`config.mk`:
```
export PLATFORM = asap7
export DESIGN_NAME = shift_normalizer_8bit
export DESIGN_NICKNAME = d
export VERILOG_FILES = /design/src/rtl/shift_normalizer_8bit_pkg.sv /design/src/rtl/shift_normalizer_8bit.sv
export SDC_FILE = /design/constraint.sdc
export NUM_CORES = 1
export LEC_CHECK = 0
export ABC_AREA = 0
export BUFFER_PORTS_ARGS = -buffer_cell BUFx2_ASAP7_75t_R
export CORE_ASPECT_RATIO = 0.7
export CORE_MARGIN = 0.75
export CORE_UTILIZATION = 56
export CORNER = BC
export DETAILED_ROUTE_END_ITERATION = 8
export PLACE_DENSITY = 0.84
export SLEW_MARGIN = 20
export SYNTH_ARGS = -nofsm -noshare
export SYNTH_HDL_FRONTEND = slang
export SYNTH_SLANG_ARGS = --single-unit
```
`constraint.sdc`:
```
# times in ps, capacitances in fF
create_clock -name clk -period 400 [get_ports clk]
set_input_delay 80 -clock clk [delete_from_list [all_inputs] [get_ports clk]]
set_output_delay 80 -clock clk [all_outputs]
set_load 2 [all_outputs]
```
`src/rtl/shift_normalizer_8bit_pkg.sv`:
```
// Shared definitions for the sequential shift normalizer: state encoding,
// direction constants and the default data/count widths.
package shift_normalizer_8bit_pkg;

  localparam int SN_WIDTH = 8;
  localparam int SN_CNT_W = $clog2(SN_WIDTH);

  typedef enum logic [1:0] {
    IDLE  = 2'd0,
    SHIFT = 2'd1,
    DONE  = 2'd2
  } state_t;

  // Same sense as the combinational shifter's Lr input.
  localparam logic DIR_LEFT  = 1'b1;
  localparam logic DIR_RIGHT = 1'b0;

endpackage

```
`src/rtl/shift_normalizer_8bit.sv`:
```
// Shifts a word one bit per clock toward the chosen end until that end bit is 1,
// then holds the normalized word and the recovered shift count until taken.
module shift_normalizer_8bit
  import shift_normalizer_8bit_pkg::*;
#(
  parameter int WIDTH = SN_WIDTH,
  parameter int CNT_W = SN_CNT_W
) (
  input  logic             clk,
  input  logic             rst_n,
  input  logic             in_valid,
  output logic             in_ready,
  input  logic [WIDTH-1:0] in_data,
  input  logic             in_lr,
  output logic             out_valid,
  input  logic             out_ready,
  output logic [WIDTH-1:0] out_data,
  output logic [CNT_W-1:0] out_n,
  output logic             out_zero
);

  state_t             state_reg;
  logic [WIDTH-1:0]   data_reg;
  logic [CNT_W-1:0]   cnt_reg;
  logic               dir_reg;
  logic               zero_reg;
  logic               out_valid_reg;

  // Gating with rst_n keeps the producer from seeing ready while reset is held.
  assign in_ready  = (state_reg == IDLE) && rst_n;
  assign out_valid = out_valid_reg;
  assign out_data  = data_reg;
  assign out_n     = cnt_reg;
  assign out_zero  = zero_reg;

  always_ff @(posedge clk or negedge rst_n) begin
    if (!rst_n) begin
      state_reg     <= IDLE;
      data_reg      <= '0;
      cnt_reg       <= '0;
      dir_reg       <= DIR_RIGHT;
      zero_reg      <= 1'b0;
      out_valid_reg <= 1'b0;
    end else begin
      case (state_reg)
        IDLE: begin
          if (in_valid) begin
            data_reg  <= in_data;
            dir_reg   <= in_lr;
            cnt_reg   <= '0;
            zero_reg  <= 1'b0;
            state_reg <= SHIFT;
          end
        end
        SHIFT: begin
          if (data_reg == '0) begin
            zero_reg      <= 1'b1;
            out_valid_reg <= 1'b1;
            state_reg     <= DONE;
          end else if ((dir_reg == DIR_LEFT) ? data_reg[WIDTH-1] : data_reg[0]) begin
            out_valid_reg <= 1'b1;
            state_reg     <= DONE;
          end else begin
            // A nonzero word reaches its target bit within WIDTH-1 steps, so cnt cannot wrap.
            data_reg <= (dir_reg == DIR_LEFT) ? (data_reg << 1) : (data_reg >> 1);
            cnt_reg  <= cnt_reg + CNT_W'(1);
          end
        end
        DONE: begin
          if (out_ready) begin
            out_valid_reg <= 1'b0;
            state_reg     <= IDLE;
          end
        end
        default: begin
          out_valid_reg <= 1'b0;
          state_reg     <= IDLE;
        end
      endcase
    end
  end

endmodule

```
`asap7_excerpts/config.mk`:
```
# From asap7/config.mk (excerpt)
# The design's config.mk overrides what is set with ?=.
export DONT_USE_CELLS          = *x1p*_ASAP7* *xp*_ASAP7*
export DONT_USE_CELLS          += SDF* ICG*
export MIN_ROUTING_LAYER       ?= M2
export MIN_CLK_ROUTING_LAYER   ?= M4
export MAX_ROUTING_LAYER       ?= M7
```
`asap7_excerpts/tech.lef`:
```
# From asap7/lef/asap7_tech_1x_201209.lef (excerpt)
LAYER M2
  TYPE ROUTING ;
  DIRECTION HORIZONTAL ;
  WIDTH 0.018 ;
  PITCH 0.045 0.036 ;
END M2
LAYER M3
  TYPE ROUTING ;
  DIRECTION VERTICAL ;
  PITCH 0.036 ;
  WIDTH 0.018 ;
END M3
LAYER M4
  TYPE ROUTING ;
  DIRECTION HORIZONTAL ;
  PITCH 0.048 ;
  WIDTH 0.024 ;
END M4
LAYER M5
  TYPE ROUTING ;
  DIRECTION VERTICAL ;
  PITCH 0.048 ;
  WIDTH 0.024 ;
END M5
LAYER M6
  TYPE ROUTING ;
  DIRECTION HORIZONTAL ;
  PITCH 0.064 ;
  WIDTH 0.032 ;
END M6
LAYER M7
  TYPE ROUTING ;
  DIRECTION VERTICAL ;
  PITCH 0.064 ;
  WIDTH 0.032 ;
  TYPE ROUTING ;
  DIRECTION VERTICAL ;
END M7
# From asap7/lef/asap7sc7p5t_28_R_1x_220121a.lef (excerpt)
SITE asap7sc7p5t
  CLASS CORE ;
  SIZE 0.054 BY 0.270 ;
END asap7sc7p5t
```
`asap7_excerpts/setRC.tcl`:
```
# From asap7/setRC.tcl (excerpt)
# kohm/um and fF/um, for estimates until the routed wires are extracted.
set_layer_rc -layer M2 -resistance 4.62311E-02 -capacitance 1.84542E-01
set_layer_rc -layer M3 -resistance 3.63251E-02 -capacitance 1.53955E-01
set_layer_rc -layer M4 -resistance 2.03083E-02 -capacitance 1.89434E-01
set_layer_rc -layer M5 -resistance 1.93005E-02 -capacitance 1.71593E-01
set_layer_rc -layer M6 -resistance 1.18619E-02 -capacitance 1.76146E-01
set_layer_rc -layer M7 -resistance 1.25311E-02 -capacitance 1.47030E-01
set_wire_rc -signal -resistance 3.23151E-02 -capacitance 1.73323E-01
set_wire_rc -clock -resistance 5.13971E-02 -capacitance 1.44549E-01
```
`asap7_excerpts/cells.lib`:
```
/* Excerpt of the cell library that the flow read, with its values unchanged. It holds, for a
   selection of cell families, the type with the most total area after synthesis of the first run.
   It also covers part of the worst setup path after synthesis of the first run. Some of that path's
   arcs have their delay table, with only the index points near the path's slews and loads. Of an
   arc's conditions, only those that set its delay on the path are kept. The other tables are
   samples, cut to their first index points. All files have the units and conditions of the first.
   Other cells, attributes and tables are omitted. */
/* asap7/lib/NLDM/asap7sc7p5t_AO_RVT_FF_nldm_211120.lib.gz */
library (asap7sc7p5t_AO_RVT_FF_nldm_211120) {
  delay_model : table_lookup;
  capacitive_load_unit (1,ff);
  leakage_power_unit : "1pW";
  time_unit : "1ps";
  voltage_unit : "1V";
  input_threshold_pct_fall : 50;
  input_threshold_pct_rise : 50;
  nom_temperature : 0;
  nom_voltage : 0.77;
  output_threshold_pct_fall : 50;
  output_threshold_pct_rise : 50;
  slew_lower_threshold_pct_fall : 10;
  slew_lower_threshold_pct_rise : 10;
  slew_upper_threshold_pct_fall : 90;
  slew_upper_threshold_pct_rise : 90;
  operating_conditions (PVT_0P77V_0C) {
    process : 1;
    temperature : 0;
    voltage : 0.77;
  }
  cell (AO21x1_ASAP7_75t_R) {
    area : 0.08748;
    leakage_power () {
      value : 82.0151;
    }
    pin (Y) {
      direction : output;
      function : "(A1 * A2) + (B)";
    }
    pin (A1) {
      direction : input;
      capacitance : 0.620008;
      rise_capacitance : 0.620008;
      fall_capacitance : 0.611597;
    }
    pin (A2) {
      direction : input;
      capacitance : 0.634173;
      rise_capacitance : 0.634173;
      fall_capacitance : 0.634001;
    }
    pin (B) {
      direction : input;
      capacitance : 0.634463;
      rise_capacitance : 0.626818;
      fall_capacitance : 0.634463;
    }
  }
}
/* asap7/lib/NLDM/asap7sc7p5t_INVBUF_RVT_FF_nldm_220122.lib.gz */
library (asap7sc7p5t_INVBUF_RVT_FF_nldm_211120) {
  lu_table_template (delay_template_7x7_x1) {
    variable_1 : input_net_transition;
    variable_2 : total_output_net_capacitance;
  }
  cell (BUFx12f_ASAP7_75t_R) {
    area : 0.26244;
    pin (Y) {
      direction : output;
      function : "A";
      timing () {
        related_pin : "A";
        timing_sense : positive_unate;
        timing_type : combinational;
        cell_fall (delay_template_7x7_x1) {
          index_1 ("10, 20");
          index_2 ("5.76, 11.52, 23.04");
          values ( \
            "13.8548, 15.603, 18.5397", \
            "16.8647, 18.6264, 21.5805" \
          );
        }
      }
    }
    pin (A) {
      direction : input;
      capacitance : 2.60175;
      rise_capacitance : 2.60175;
      fall_capacitance : 2.59691;
    }
  }
  cell (INVx1_ASAP7_75t_R) {
    area : 0.04374;
    leakage_power () {
      value : 32.6162;
    }
    pin (Y) {
      direction : output;
      function : "!A";
      timing () {
        related_pin : "A";
        timing_sense : negative_unate;
        timing_type : combinational;
        cell_fall (delay_template_7x7_x1) {
          index_1 ("10, 20");
          index_2 ("0.72, 1.44");
          values ( \
            "5.91043, 7.93671", \
            "7.4414, 10.1602" \
          );
        }
      }
    }
    pin (A) {
      direction : input;
      capacitance : 0.683716;
      rise_capacitance : 0.683678;
      fall_capacitance : 0.683716;
    }
  }
}
/* asap7/lib/NLDM/asap7sc7p5t_OA_RVT_FF_nldm_211120.lib.gz */
library (asap7sc7p5t_OA_RVT_FF_nldm_211120) {
  lu_table_template (delay_template_7x7_x1) {
    variable_1 : input_net_transition;
    variable_2 : total_output_net_capacitance;
  }
  cell (OA21x2_ASAP7_75t_R) {
    area : 0.10206;
    leakage_power () {
      value : 118.393;
    }
    pin (Y) {
      direction : output;
      function : "(A1 * B) + (A2 * B)";
    }
    pin (A1) {
      direction : input;
      capacitance : 0.618357;
      rise_capacitance : 0.61012;
      fall_capacitance : 0.618357;
    }
    pin (A2) {
      direction : input;
      capacitance : 0.64849;
      rise_capacitance : 0.64849;
      fall_capacitance : 0.648421;
    }
    pin (B) {
      direction : input;
      capacitance : 0.636321;
      rise_capacitance : 0.636321;
      fall_capacitance : 0.629252;
    }
  }
  cell (OA31x2_ASAP7_75t_R) {
    area : 0.2187;
    pin (Y) {
      direction : output;
      function : "(A1 * B1) + (A2 * B1) + (A3 * B1)";
      timing () {
        related_pin : "B1";
        timing_sense : positive_unate;
        timing_type : combinational;
        when : "(A1 * A2 * !A3)";
        cell_fall (delay_template_7x7_x1) {
          index_1 ("10, 20, 40");
          index_2 ("1.44, 2.88, 5.76");
          values ( \
            "20.6819, 23.3729, 27.7148", \
            "24.0233, 26.6975, 31.0408", \
            "30.2939, 33.045, 37.414" \
          );
        }
      }
    }
    pin (A1) {
      direction : input;
      capacitance : 0.976859;
      rise_capacitance : 0.958731;
      fall_capacitance : 0.976859;
    }
    pin (A2) {
      direction : input;
      capacitance : 0.981166;
      rise_capacitance : 0.965254;
      fall_capacitance : 0.981166;
    }
    pin (A3) {
      direction : input;
      capacitance : 1.15869;
      rise_capacitance : 1.15869;
      fall_capacitance : 1.1571;
    }
    pin (B1) {
      direction : input;
      capacitance : 0.556164;
      rise_capacitance : 0.556164;
      fall_capacitance : 0.54864;
    }
  }
}
/* asap7/lib/NLDM/asap7sc7p5t_SIMPLE_RVT_FF_nldm_211120.lib.gz */
library (asap7sc7p5t_SIMPLE_RVT_FF_nldm_250407) {
  lu_table_template (delay_template_7x7) {
    variable_1 : input_net_transition;
    variable_2 : total_output_net_capacitance;
  }
  cell (AND3x1_ASAP7_75t_R) {
    area : 0.08748;
    pin (Y) {
      direction : output;
      function : "(A * B * C)";
      timing () {
        related_pin : "C";
        timing_sense : positive_unate;
        timing_type : combinational;
        cell_rise (delay_template_7x7) {
          index_1 ("5, 10");
          index_2 ("1.44, 2.88");
          values ( \
            "19.7394, 24.1915", \
            "20.4043, 24.8589" \
          );
        }
      }
    }
    pin (A) {
      direction : input;
      capacitance : 0.653322;
      rise_capacitance : 0.652422;
      fall_capacitance : 0.653322;
    }
    pin (B) {
      direction : input;
      capacitance : 0.612447;
      rise_capacitance : 0.612447;
      fall_capacitance : 0.601276;
    }
    pin (C) {
      direction : input;
      capacitance : 0.645417;
      rise_capacitance : 0.645417;
      fall_capacitance : 0.633478;
    }
  }
  cell (NAND2x1_ASAP7_75t_R) {
    area : 0.08748;
    cell_leakage_power : 73.0228;
    leakage_power () {
      value : 73.0228;
    }
    pin (Y) {
      direction : output;
      function : "(!A) + (!B)";
      timing () {
        related_pin : "B";
        timing_sense : negative_unate;
        timing_type : combinational;
        cell_rise (delay_template_7x7) {
          index_1 ("5, 10");
          index_2 ("0.72, 1.44, 2.88");
          values ( \
            "6.22961, 8.31209, 12.2772", \
            "7.80387, 9.91639, 13.8902" \
          );
        }
      }
    }
    pin (A) {
      direction : input;
      capacitance : 1.07898;
      rise_capacitance : 1.07898;
      fall_capacitance : 1.04531;
    }
    pin (B) {
      direction : input;
      capacitance : 1.08055;
      rise_capacitance : 1.07894;
      fall_capacitance : 1.08055;
    }
  }
}
/* asap7/lib/NLDM/asap7sc7p5t_SEQ_RVT_FF_nldm_220123.lib */
library (asap7sc7p5t_SEQ_RVT_FF_nldm_220123) {
  power_lut_template (passive_power_template_7x1) {
    variable_1 : input_transition_time;
  }
  cell (DFFASRHQNx1_ASAP7_75t_R) {
    area : 0.37908;
    leakage_power () {
      value : 190.671;
    }
    pin (QN) {
      direction : output;
      function : "IQN";
    }
    pin (CLK) {
      direction : input;
      capacitance : 0.503152;
      rise_capacitance : 0.503152;
      fall_capacitance : 0.502958;
      internal_power () {
        when : "(!D * !RESETN * !SETN * !QN)";
        rise_power (passive_power_template_7x1) {
          index_1 ("5, 10");
          values ( \
            "0.3345, 0.32966" \
          );
        }
      }
    }
    pin (D) {
      direction : input;
      capacitance : 0.623429;
      rise_capacitance : 0.623429;
      fall_capacitance : 0.620511;
    }
    pin (RESETN) {
      direction : input;
      capacitance : 0.802909;
      rise_capacitance : 0.802909;
      fall_capacitance : 0.800303;
    }
    pin (SETN) {
      direction : input;
      capacitance : 1.16446;
      rise_capacitance : 1.16211;
      fall_capacitance : 1.16446;
    }
    ff (IQN,IQNN) {
      clear : "!SETN";
      clocked_on : "CLK";
      next_state : "!D";
      preset : "!RESETN";
    }
  }
}
```
# --- After elaboration in Yosys (flattened, before gate mapping) ---
# Cells that the tools add are included.
word_totals:
  ff_bits: 16
  input_bits: 13
  output_inout_bits: 14
  elab_cells: 47
op_classes:
  addsub: 1
  n_eq_ne: 8
  muxes: 22
  bitwise_logic: 1
  reduce_logical: 9
op_table:
  columns: ["cell", "count"]
  rows:
  - ["$mux W8", 4]
  - ["$pmux W8 S2", 1]
  - ["$ne A2 B2 Y1 const B", 5]
  - ["$mux W3", 3]
  - ["$reduce_and A3 Y1", 3]
  - ["$logic_not A8 Y1", 1]
  - ["$mux W2", 4]
  - ["$mux W1", 6]
  - ["$pmux W2 S3", 1]
  - ["$pmux W3 S2", 1]
  - ["$reduce_and A4 Y1", 1]
  - ["$add A3 B1 Y3 const B", 1]
  - ["$ne A3 B3 Y1 const B", 1]
  - ["$pmux W1 S3", 1]
  - ["$eq A2 B1 Y1 const B", 1]
  - ["$eq A2 B2 Y1 const B", 1]
  - ["$logic_not A2 Y1", 1]
  - ["$pmux W1 S2", 1]
  - ["$reduce_and A2 Y1", 1]
  - ["$reduce_bool A2 Y1", 1]
  - ["$logic_and A1 B1 Y1", 1]
  - ["$not A1 Y1", 1]

# --- Longest topological paths before layout ---
# Gate-level depths: netlist of the first run.
logic_depth:
  word_depth: 4
  mapped_depth: 8
  mapped_depth_nobuf: 5

# --- Worst setup path before layout of the first run ---
# Ideal clock, no wire load.
synth_path:
  kind: "input port to flip-flop"
  start: "input port in_valid"
  end: "register data_reg[4], in the netlist out_data[4]"
  setup_ps: 14.6
  arrival_ps: 187.2
  t_required_ps: 385.4
  path_slack_ps: 198.2
  cell_stages: 7
  path_buffers: 2
  path_cell_list: "AND3x1 INVx1 OA31x2 BUFx6f BUFx12f NAND2x1 OA21x2"
synth_between:
  elab_chain_cells: 2
synth_rtl:
  columns: ["element", "line_no", "text"]
  rows:
  - ["start, declared", "shift_normalizer_8bit.sv:11", "input logic in_valid,"]
  - ["$ne A2 B2 Y1 (no source line)", null, null]
  - ["$reduce_and A4 Y1 (no source line)", null, null]
  - ["end signal, assigned", "shift_normalizer_8bit.sv:48", "data_reg <= in_data;"]
  - ["end signal, assigned", "shift_normalizer_8bit.sv:65", "data_reg <= (dir_reg == DIR_LEFT) ? (data_reg << 1) : (data_reg >> 1);"]
  - ["end, declared", "shift_normalizer_8bit.sv:23", "logic [WIDTH-1:0] data_reg;"]
# No other way between the ends.
# A chain may end at the register's enable or synchronous reset.

# --- Worst setup path after layout of the first run ---
layout_path:
  start: "input port rst_n"
  end: "output port in_ready"
layout_between:
  elab_chain_cells: 1
layout_rtl:
  columns: ["element", "line_no", "text"]
  rows:
  - ["start, declared", "shift_normalizer_8bit.sv:10", "input logic rst_n,"]
  - ["$logic_and A1 B1 Y1", "shift_normalizer_8bit.sv:30", "assign in_ready = (state_reg == IDLE) && rst_n;"]
  - ["end, declared", "shift_normalizer_8bit.sv:12", "output logic in_ready,"]
# No other way between the ends.

# --- The excerpt's cells in the synthesized netlist of the first run ---
synth_cell_usage:
  columns: ["cell", "count", "total_area_um2"]
  rows:
  - ["DFFASRHQNx1", 16, 6.065]
  - ["NAND2x1", 15, 1.312]
  - ["AO21x1", 12, 1.050]
  - ["OA21x2", 9, 0.919]
  - ["INVx1", 16, 0.700]
  - ["AND3x1", 5, 0.437]
  - ["BUFx12f", 1, 0.262]
  - ["OA31x2", 1, 0.219]
  - ["types not in the excerpt (16)", 29, 3.208]
  - ["total", 104, 14.172]

# --- Cell delays on the worst setup path before layout of the first run ---
# Ideal clock, no wire load.
synth_path_start:
  kind: "input port to flip-flop"
  input_arrival_ps: 80.0
synth_path_arcs:
  columns: ["cell", "arc", "edges", "input_transition_ps", "fanout", "output_load_fF", "arc_delay_ps"]
  rows:
  - ["AND3x1", "C -> Y", "rise -> rise", 0.0, 3, 2.42, 22.1]
  - ["INVx1", "A -> Y", "rise -> fall", 19.3, 2, 1.03, 8.5]
  - ["OA31x2", "B1 -> Y", "fall -> fall", 10.0, 1, 1.33, 20.5]
  - ["BUFx6f", "A -> Y", "fall -> fall", 9.4, 10, 11.72, 17.6]
  - ["BUFx12f", "A -> Y", "fall -> fall", 13.4, 10, 7.13, 15.3]
  - ["NAND2x1", "B -> Y", "fall -> rise", 7.3, 1, 0.64, 6.7]
  - ["OA21x2", "B -> Y", "rise -> rise", 14.3, 1, 0.62, 16.5]
synth_path_end:
  arrival_ps: 187.2
  t_required_ps: 385.4
  path_slack_ps: 198.2

==> results of run 1 <==
[metal layers]
metal,GRT usage (%),up-vias
M7,0,-
M6,0,0
M5,3.08,0
M4,2.87,20
M3,14.7,63
M2,17.2,589
M1,-,411
[cell usage in the layout, fill, tap and decap left out]
master                   netlist  routed
OR3x1_ASAP7_75t_R              1       1
BUFx2_ASAP7_75t_R              3      29
AO32x1_ASAP7_75t_R             1       1
NAND2x1_ASAP7_75t_R           15      15
OA31x2_ASAP7_75t_R             1       1
TIEHIx1_ASAP7_75t_R            1      16
AO21x1_ASAP7_75t_R            12      12
AO22x2_ASAP7_75t_R             1       1
NOR2x1_ASAP7_75t_R             3       3
AND3x1_ASAP7_75t_R             5       5
INVx3_ASAP7_75t_R              1       1
OA21x2_ASAP7_75t_R             9       9
AO221x1_ASAP7_75t_R            1       1
AND2x2_ASAP7_75t_R             3       3
INVx1_ASAP7_75t_R             16      16
OAI21x1_ASAP7_75t_R            3       3
AND5x2_ASAP7_75t_R             1       1
OA211x2_ASAP7_75t_R            6       6
BUFx8_ASAP7_75t_R              0       1
AND4x1_ASAP7_75t_R             1       1
DFFASRHQNx1_ASAP7_75t_R       16      16
AO21x2_ASAP7_75t_R             1       1
NOR3x1_ASAP7_75t_R             1       1
[stage by stage]
stage / utilization (%) / instances / hold WS [ps]
floorplan: - / 119 / 49.5
global placement: 69.9 / 170 / 46.3
detailed placement: 69.9 / 170 / 46.7
CTS: 71.5 / 174 / 46.8
global route: 71.5 / 174 / 50.0
finish: 71.5 / 174 / 46.5
[cells by family (layout without fill, tap and decap cells)]
kind of cell,after synthesis,count (layout),share of synthesized area (%)
buf+inv,22,47,9.88
other cells,1,16,0.309
compound gates,35,35,26.4
simple gates,30,30,20.6
flops,16,16,42.8
[final timing paths]
kind / from / end / cells past startpoint
max in group asynchronous: rst_n / out_data[2] / 1
min: out_zero / out_zero / 2
max: rst_n / in_ready / 3
min reg2reg: out_zero / out_zero / 2
max reg2reg: dir_reg / out_data[7] / 5
min in group asynchronous: rst_n / out_valid / 1
[cell type report]
class | instances | area share (%)
sequential | 16 | 34.9
clock buffer | 4 | 2.27
inverter | 17 | 4.45
tap | 30 | 5.04
tie | 16 | 4.03
multi-input combinational | 65 | 38.4
timing repair buffer | 26 | 10.9
[worst max-delay path, delay by kind of cell]
kind | cells | cell delay (ps)
simple gates | 1 | 21
buf+inv | 2 | 45
[power by group through the flow]
| stage | clock, mW | combinational, mW | sequential (mW) |
|---|---|---|---|
| CTS | 0.0408 | 0.200 | 0.142 |
| global placement | 0 | 0.196 | 0.142 |
| global route | 0.0426 | 0.208 | 0.144 |
| finish | 0.0410 | 0.199 | 0.142 |
| floorplan | 0 | 0.194 | 0.125 |
| detailed placement | 0 | 0.199 | 0.143 |
==> results.txt, run 1 <==
The highest metal layer with signal wires is M5. The least setup slack across all paths after layout came out at 172 ps. The clock transition at the register clock pins on the worst setup and hold paths after CTS came out at 21 ps. The total track usage is 7.72%. The max-slew violation total from the final report is 0. The number of buffer cells added on primary ports is 26. The switching share of total power is 42.5%. After routing, the total negative slack on setup checks comes to 0 ps. Setup violations remaining at the end of the flow were counted as 0.

The total M3 wirelength after detailed routing is 123 um. Detailed routing placed a total of 19 um of wire on M4. Buffers inserted during clock tree synthesis total 3.

The finished cells cover 17.4 um^2. The area added between synthesis and finish is 22.5%. The highest achievable clock rate came out at 4.38 GHz. The area of the core came out at 24.3 um^2. In this run the count of I/O pins placed on the die edge is 27. A synthesized cell averages 0.136 um^2.

Sequential cells burn 37.1% of the power. In this run, the combinational gates consume 52.2% of the power. The starting utilization of the core area is 58.4%. The main flop type after synthesis is DFFASRHQNx1_ASAP7_75t_R. The cts-stage hold buffer count is 0. The critical path data arrival time came out at 148 ps.

The kind of start point of the critical path is an input pin. The highest net fanout along the worst path came out at 17. The design internal power is 0.220 mW. Summed over all layers, the routed wires come to 254 um. The number of standard-cell rows in the floorplan is 15. The leakage power of the design is 8.08 nW. For this design the ratio of total power to cell area is 22000 nW/um^2. The worst setup path is captured at an output pin. The flow ran to the end, and the final reports show no timing, DRC or antenna violations.

The period utilization came out at 57.1%. The count of distinct cell types in the synthesized netlist is 24. The number of flip-flops in the largest register is 8.

Power comes to 0.382 mW. The final routed wire length divided by cell count is 1.46 um. Counting stages on the worst path, the most repeated cell is BUFx2_ASAP7_75t_R. The HPWL after detailed placement is 200 um. The number of gates resized after cts came out at 0. For this run, the register share of the synthesized area comes to 42.8%. The slowest stage of the critical path belongs to the cell BUFx2_ASAP7_75t_R.

The transition at the pin with the smallest max-transition slack came out at 110 ps. The longest clock path from root to sink contains 2 buffers. The maximum single-stage delay on the critical path came out at 30 ps. The latest clock arrival within the worst-skew pair is 33 ps. The headroom to the max-slew limit is 65.6%. The vertical die dimension came out at 5.71 um.

After synthesis the netlist holds a flip-flop and latch count of 16. Clock tree synthesis found a total of 16 sinks. Summed over all layers, the global routing overflow is 0. The number of max-capacitance violations reported came out at 0. The post-placement worst setup slack came out at 171 ps. Of the total power, the clock network draws 10.7%. The final weighted congestion of routability-driven global placement is 0.489. The total area of multi-input combinational cells came out at 6.66 um^2. The ratio of cells with drive above 1 in the final layout is 36.8%.

The largest vdd supply drop came out at 3.46 mV. The global-route wire length before repair is 416 um. The critical path goes through BUFx2 -> AND3x1 -> BUFx2. Setup repair after global routing left no endpoint under its margin. For this run, the post-layout net count is 158. Summing all flip-flop and latch instances after layout gives 6.07 um^2. DFFASRHQNx1_ASAP7_75t_R takes more of the synthesized area than any other cell. The detail route stage leaves a number of antenna-violating nets equal to 0. The number of optimization iterations in the first detailed-route pass is 4.

The reported net switching power came out at 0.162 mW. The worst setup path is of the in2out kind. For this run, the number of Yosys warnings is 1.

The number of violations reported at the end of detailed-routing iteration 0 came out at 13. The critical path required time came out at 320 ps. The count of vias placed by the detailed router is 1083.

The path class of the tightest hold or removal check is reg2reg. The setup skew after layout is 2.29 ps. The synthesized area came out at 14.2 um^2. The reg2reg setup slack came out at 172 ps. The post-detailed-route DRC marker count came out at 0. The pin count of the biggest net entering global routing is 20.

Counting instances in the post-synthesis netlist gives the leading cell types as DFFASRHQNx1_ASAP7_75t_R (16), INVx1_ASAP7_75t_R (16), NAND2x1_ASAP7_75t_R (15). The floorplan die width came out at 7.51 um. The number of instances in the synthesized netlist came out at 104. Fill cells in the final layout number 127.

The number of diodes came out at 0. The clock period could shrink to 228 ps. The H-tree depth came out at 1. The die covers 42.9 um^2. The number of setup buffers added after CTS is 0. CTS placed an instance of BUFx2_ASAP7_75t_R at the clock tree root.

The top cell type's share of synthesized area is 42.8%. Sorting the synthesized cells by area gives the leading types as DFFASRHQNx1_ASAP7_75t_R (43%), NAND2x1_ASAP7_75t_R (9.3%), AO21x1_ASAP7_75t_R (7.4%). The via count of the first global-routing pass came out at 975. The post-place instance area came out at 17.0 um^2. The vias per cell came out at 6.22. Counting flops with an async set or reset pin after synthesis yields a share of 100%. The count of endpoints failing hold in the final timing report came to 0. TritonCTS built the clock tree.

The routed length on M2 came out at 100 um.
(Power assumes the default switching activity.)
==> run 2, diff against run 1 <==
ABC_AREA = 1   (was 0)
CORE_UTILIZATION = 49   (was 56)
PLACE_DENSITY = 0.77   (was 0.84)
clock period = 207 ps   (was 400 ps; I/O delays follow)
==> results.txt, run 2 <==
The run finished with clean final reports. The dominant cell by count in the synthesized netlist is NAND2x1_ASAP7_75t_R. The floorplan step defined a core boundary enclosing 31.2 um^2.

The post-detailed-route count of antenna-violating nets is 0. The count of synthesis-stage warnings from yosys is 1. The library cell used most frequently in the layout, excluding fill and tap cells, is BUFx2_ASAP7_75t_R.

The critical path required time is 225 ps. Synthesis inferred 16 register bits. Summing the sequential cell areas from Yosys gives 38.1% of the chip area. The synthesized area is 15.9 um^2. Post-CTS timing repair inserted 0 buffers for setup. The setup skew after layout is 1.90 ps. The number of gates resized after cts came out at 0. The post-place instance area is 19.2 um^2. The startpoint identified for the worst hold timing path is in_lr. The post-detailed-route DRC marker count is 0. The post-placement worst setup slack came out at 34.1 ps. The count of vias placed by the detailed router is 1144. The kind of start point of the critical path is a flip-flop. The synthesized design devotes to its leading area cell type 38.1% of total area. The final weighted congestion of routability-driven global placement came out at 0.514. The starting utilization of the core area came out at 51.0%.

No sink is reached through more buffers than the 2 on the longest clock path. DFFASRHQNx1_ASAP7_75t_R takes more of the synthesized area than any other cell. The number of violations reported at the end of detailed-routing iteration 0 is 29. The least setup slack across all paths after layout came out at 28.5 ps.

In this run the worst path has a maximum fanout of 15. The number of standard-cell rows in the floorplan is 17. The via count of the first global-routing pass came out at 1155. The number of instances in the synthesized netlist came out at 123. The number of instances in the placed design is 197. The pin count of the biggest net entering global routing came out at 20.

Dividing the detail-routed wire length by the instance count gives 1.43 um. The most used flip-flop cell after synthesis is DFFASRHQNx1_ASAP7_75t_R. Measured against its own limit, the worst slew margin works out to 84.4%. VDD sags by at most 7.44 mV.

The layout filler cell count came out at 181. The latest clock arrival within the worst-skew pair is 31 ps. The cts-stage hold buffer count is 0. The die area is 52.1 um^2.

The HPWL after detailed placement came out at 230 um. The startpoint of the most critical setup path is state_reg[1]. The area of all placed cells without fillers is 19.4 um^2. The power density relative to cell area is 44900 nW/um^2. The number of flip-flops in the largest register is 8. The worst path needs 179 ps of the cycle, external delays included. The worst hold-check slack is 21.1 ps. After synthesis, the cell types taking the most area are DFFASRHQNx1_ASAP7_75t_R (38%), NAND2x1_ASAP7_75t_R (14%), OAI21x1_ASAP7_75t_R (8.8%). The core utilization of the finished layout is 62.1%. In the final timing run, aggregate negative setup slack is 0 ps.

The number of nets at the end of the flow is 181. Summed over all layers, the routed wires come to 286 um. The worst setup path is captured at a flip-flop. In the finished design, the share of the clock period the worst path needs comes to 86.3%. The vertical die dimension came out at 6.27 um. The worst register-to-register path begins at state_reg[1]. The number of diodes came out at 0.

The critical path data arrival time came out at 197 ps. The max-slew violation total from the final report came out at 0. In the layout the commonest cells are BUFx2_ASAP7_75t_R (29), NAND2x1_ASAP7_75t_R (26), DFFASRHQNx1_ASAP7_75t_R (16), TIEHIx1_ASAP7_75t_R (16), INVx1_ASAP7_75t_R (14). The clock transition at the register clock pins on the worst setup and hold paths after CTS came out at 19 ps. The count of distinct cell types in the synthesized netlist is 26.

The count of endpoints failing hold in the final timing report was 0. Dividing the synthesized area by the synthesized cell count gives 0.130 um^2. The number of buffer cells added on primary ports is 26. For this run, the top clock speed supported by timing is 5.60 GHz. The critical path is of the reg2reg type. The number of buffers created by CTS came out at 3. The ratio of cells with drive above 1 in the final layout came out at 30.7%.

The power consumption came out at 0.871 mW. Setup repair after global routing left no endpoint under its margin. Global routing consumed, over all layers together, 7.49% of the routing resources. The root buffer cell chosen for the clock tree is BUFx2_ASAP7_75t_R. The vias per cell came out at 5.72. The finished layout holds 200 standard cells, fillers aside. The total I/O pin count is 27. Ranked by instance count, the synthesized netlist is headed by NAND2x1_ASAP7_75t_R (26), DFFASRHQNx1_ASAP7_75t_R (16), INVx1_ASAP7_75t_R (14). The leakage power of the design is 9.34 nW. The total overflow reported by the global router came out at 0. The share of async-settable or async-resettable flops after synthesis came out at 100%. The number of failing setup endpoints in the final timing report came out at 0. The number of max-capacitance violations reported came out at 0. In this run the number of H-tree levels came out at 1. From synthesis to final layout, the design area changed by 21.7%. The min-delay analysis places its worst path in the category in2reg. The TritonCTS clock tree is done. Counting every sink on the clock net gives 16. The transition at the pin with the smallest max-transition slack is 49.9 ps. For this run, the detailed router's first-pass iteration total came to 2. The floorplan die width is 8.32 um. The first global-routing pass estimated 491 um of wire.
[run 2: layout make-up]
| cell class | instances | area, um^2 | area share, % |
|---|---|---|---|
| multi-input combinational | 83 | 8.21 | 42.3 |
| sequential | 16 | 6.07 | 31.3 |
| timing repair buffer | 30 | 2.30 | 11.9 |
| tap | 34 | 0.991 | 5.11 |
| inverter | 18 | 0.904 | 4.66 |
| tie | 16 | 0.700 | 3.61 |
| clock buffer | 3 | 0.219 | 1.13 |
[run 2: cell families after synthesis]
group,after synthesis,share of synthesized area [%]
DFF,16,38.1
and+or+nand+nor,51,29.6
AOI/OAI and AO/OA,31,20.9
xor gates and xnor gates,1,1.01
buffers and inverters,23,10.2
other,1,0.274
[run 2: final timing paths]
| check | end | cells past startpoint | slack, ps |
|---|---|---|---|
| hold reg to reg | out_n[2] | 1 | 43 |
| hold / removal | dir_reg | 2 | 21 |
| max in group asynchronous | out_data[2] | 2 | 173 |
| setup reg to reg | out_data[2] | 7 | 28 |
| min in group asynchronous | state_reg[1] | 2 | 22 |
| setup / recovery | out_data[2] | 7 | 28 |
[run 2: layer usage]
metal | wire (um) | global-route usage (%)
M3 | 133 | 13.8
M5 | 11 | 2.16
M4 | 27 | 3.29
M2 | 113 | 17.6
M6 | 0 | 0
M7 | 0 | 0
[run 2: where the power goes]
part	switching [mW]	internal, mW
logic	0.335	0.227
registers	0.0655	0.189
clock network	0.0344	0.0198
[run 2: worst max-delay path, stage by stage (launching register included)]
cell and delay [ps]:
DFFASRHQNx1_ASAP7_75t_R 55, INVx2_ASAP7_75t_R 11, NOR2x2_ASAP7_75t_R 16, INVx1_ASAP7_75t_R 8
BUFx3_ASAP7_75t_R 24, AO21x1_ASAP7_75t_R 20, OA21x2_ASAP7_75t_R 17, OAI21x1_ASAP7_75t_R 8
==> run 3, diff against run 2 <==
CELL_PAD_IN_SITES_DETAIL_PLACEMENT = 0   (was not set)
CELL_PAD_IN_SITES_GLOBAL_PLACEMENT = 1   (was not set)
CORE_UTILIZATION = 38   (was 49)
PLACE_DENSITY = not set   (was 0.77)
PLACE_DENSITY_LB_ADDON = 0.1   (was not set)
==> results.txt, run 3 (same netlist as run 2, synthesis figures left out) <==
The run finished with clean final reports. Between clock sinks in the finished design, the worst skew comes to 2.85 ps. Cells with a size suffix above 1 make up 32.0% of the layout. The number of flip-flops in the largest register came out at 8. The worst setup path is captured at a flip-flop.

The latest clock arrival within the worst-skew pair came out at 33 ps. The core utilization of the finished layout came out at 50.1%. The number of max-capacitance violations reported came out at 0. The buffer type at the clock tree root is BUFx2_ASAP7_75t_R.

The detailed router finished its first iteration with 16 violations. The library cell used most frequently in the layout, excluding fill and tap cells, is BUFx2_ASAP7_75t_R. The max-slew violation total from the final report was 0. The number of nets at the end of the flow came out at 183. From bottom edge to top edge, the die measures 6.92 um. The floorplan die width is 9.24 um. For this run, the slowest stage of the critical path takes 60 ps. The highest achievable clock rate is 5.59 GHz. In this run the post-CTS setup repair buffer count came out at 0. The slowest stage of the critical path belongs to the cell DFFASRHQNx1_ASAP7_75t_R. The library cells used most frequently in the layout, excluding fill and tap cells, are BUFx2_ASAP7_75t_R (29), NAND2x1_ASAP7_75t_R (26), DFFASRHQNx1_ASAP7_75t_R (16), TIEHIx1_ASAP7_75t_R (16), INVx1_ASAP7_75t_R (14). The number of buffer cells added on primary ports is 26.

The setup TNS is 0 ps. Hold is met by 18.7 ps. The signal on the critical path passes through NOR2x2 -> INVx1 -> BUFx6f -> AO21x1 -> OA21x2 -> OAI21x1. The final weighted congestion of routability-driven global placement is 0.538. The via count of the first global-routing pass is 1169. In this run the worst hold path is classified as in2async. In this run, post-CTS repair resized a total of 0 instances. The total overflow reported by the global router came out at 0. The die covers 63.9 um^2. The HPWL after detailed placement is 233 um.

The worst setup path is launched from a flip-flop. In this run the tightest slew margin relative to its limit is 86.6%. The starting utilization of the core area came out at 40.2%.

The final route contains 1141 vias. The number of buffers created by CTS is 3. The number of standard-cell rows in the floorplan is 19. The number of buffers on the longest clock path is 2. For the finished layout, the period the worst path requires is 179 ps. The clock net sink count came out at 16. The count of endpoints failing hold in the final timing report is 0.

TritonCTS built the clock tree. The leakage power of the design came out at 9.66 nW. The post-detailed-route DRC marker count came out at 0. After clock tree synthesis, the clock-pin slew on the worst setup and hold paths is 23 ps. The number of diodes came out at 0. Setup violations remaining at the end of the flow were counted as 0. Power comes to 0.907 mW. Excluding fillers, the count of instances in the completed layout stands at 207. The sum of routed wire length over all layers is 291 um. The total I/O pin count is 27. In this run the worst path has a maximum fanout of 13. The number of optimization iterations in the first detailed-route pass came out at 2. Broken down by cell family, the worst path's largest delay share belongs to flip-flops. Global routing consumed, over all layers together, 6.12% of the routing resources. The vias per cell came out at 5.51. The largest vdd supply drop is 11.0 mV. In this run the remaining antenna-violating nets after routing total 0. The final critical path takes up 86.3% of the cycle.

The transition at the pin with the smallest max-transition slack came out at 43.0 ps. The power density relative to cell area came out at 45700 nW/um^2. In this run, post-CTS hold repair placed 0 buffers. The number of instances in the placed design came out at 203. After detailed routing, the average wire length per cell comes to 1.41 um. From synthesis to final layout, the design area changed by 24.6%. The global-route wire length before repair is 507 um. The pin count of the biggest net entering global routing is 17. Setup repair after global routing left no endpoint under its margin. The critical path is of the reg2reg type. The critical path required time is 227 ps. The H-tree depth is 1. The critical path data arrival time is 198 ps.

The total area inside the core boundary comes to 39.6 um^2. The buffering stage count on the worst path with inverters included came out at 2.
[run 3: cell types whose count changed in the layout (fill, tap and decap cells not counted)]
cell	previous run	this run
BUFx3_ASAP7_75t_R	3	5
BUFx8_ASAP7_75t_R	0	1
[run 3: report_power, final]
group          total [mW]  switching, mW  internal, mW
clock network      0.0812         0.0399        0.0413
logic               0.574          0.338         0.235
registers           0.252         0.0631         0.189
[run 3: final timing paths]
kind	slack [ps]	endpoint	start	cells past startpoint
worst max-delay path	28	out_data[6]	state_reg[0]	6
worst min-delay path	19	out_n[2]	rst_n	2
worst max register to register	28	out_data[6]	state_reg[0]	6
worst min register to register	43	out_n[2]	out_n[2]	1
max in group asynchronous	177	out_data[5]	rst_n	2
min in group clk	20	dir_reg	in_lr	2
[run 3: final cells by class]
class                           count  area (um^2)
Timing Repair Buffer               32         2.48
Multi-Input combinational cell     83         8.21
Inverter                           18        0.904
Tap cell                           38         1.11
Sequential cell                    16         6.07
Tie cell                           16        0.700
Clock buffer                        4        0.394
Fill cell                         239         19.8
[run 3: through the flow]
stage	setup WS, ps	cell area [um^2]
detailed placement	34.1	19.5
global route	22.5	19.9
finish	28.3	19.9
CTS	29.3	19.9
floorplan	34.8	16.6
global placement	35.5	19.5
[run 3: routing by layer]
layer  global-route usage, %  part of all wire (%)  wire [um]
M3                      10.3                    43        124
M2                      15.0                    46        133
M4                      3.18                   8.2         24
M5                      1.75                   3.1          9
M6                         0                     0          0
M7                         0                     0          0
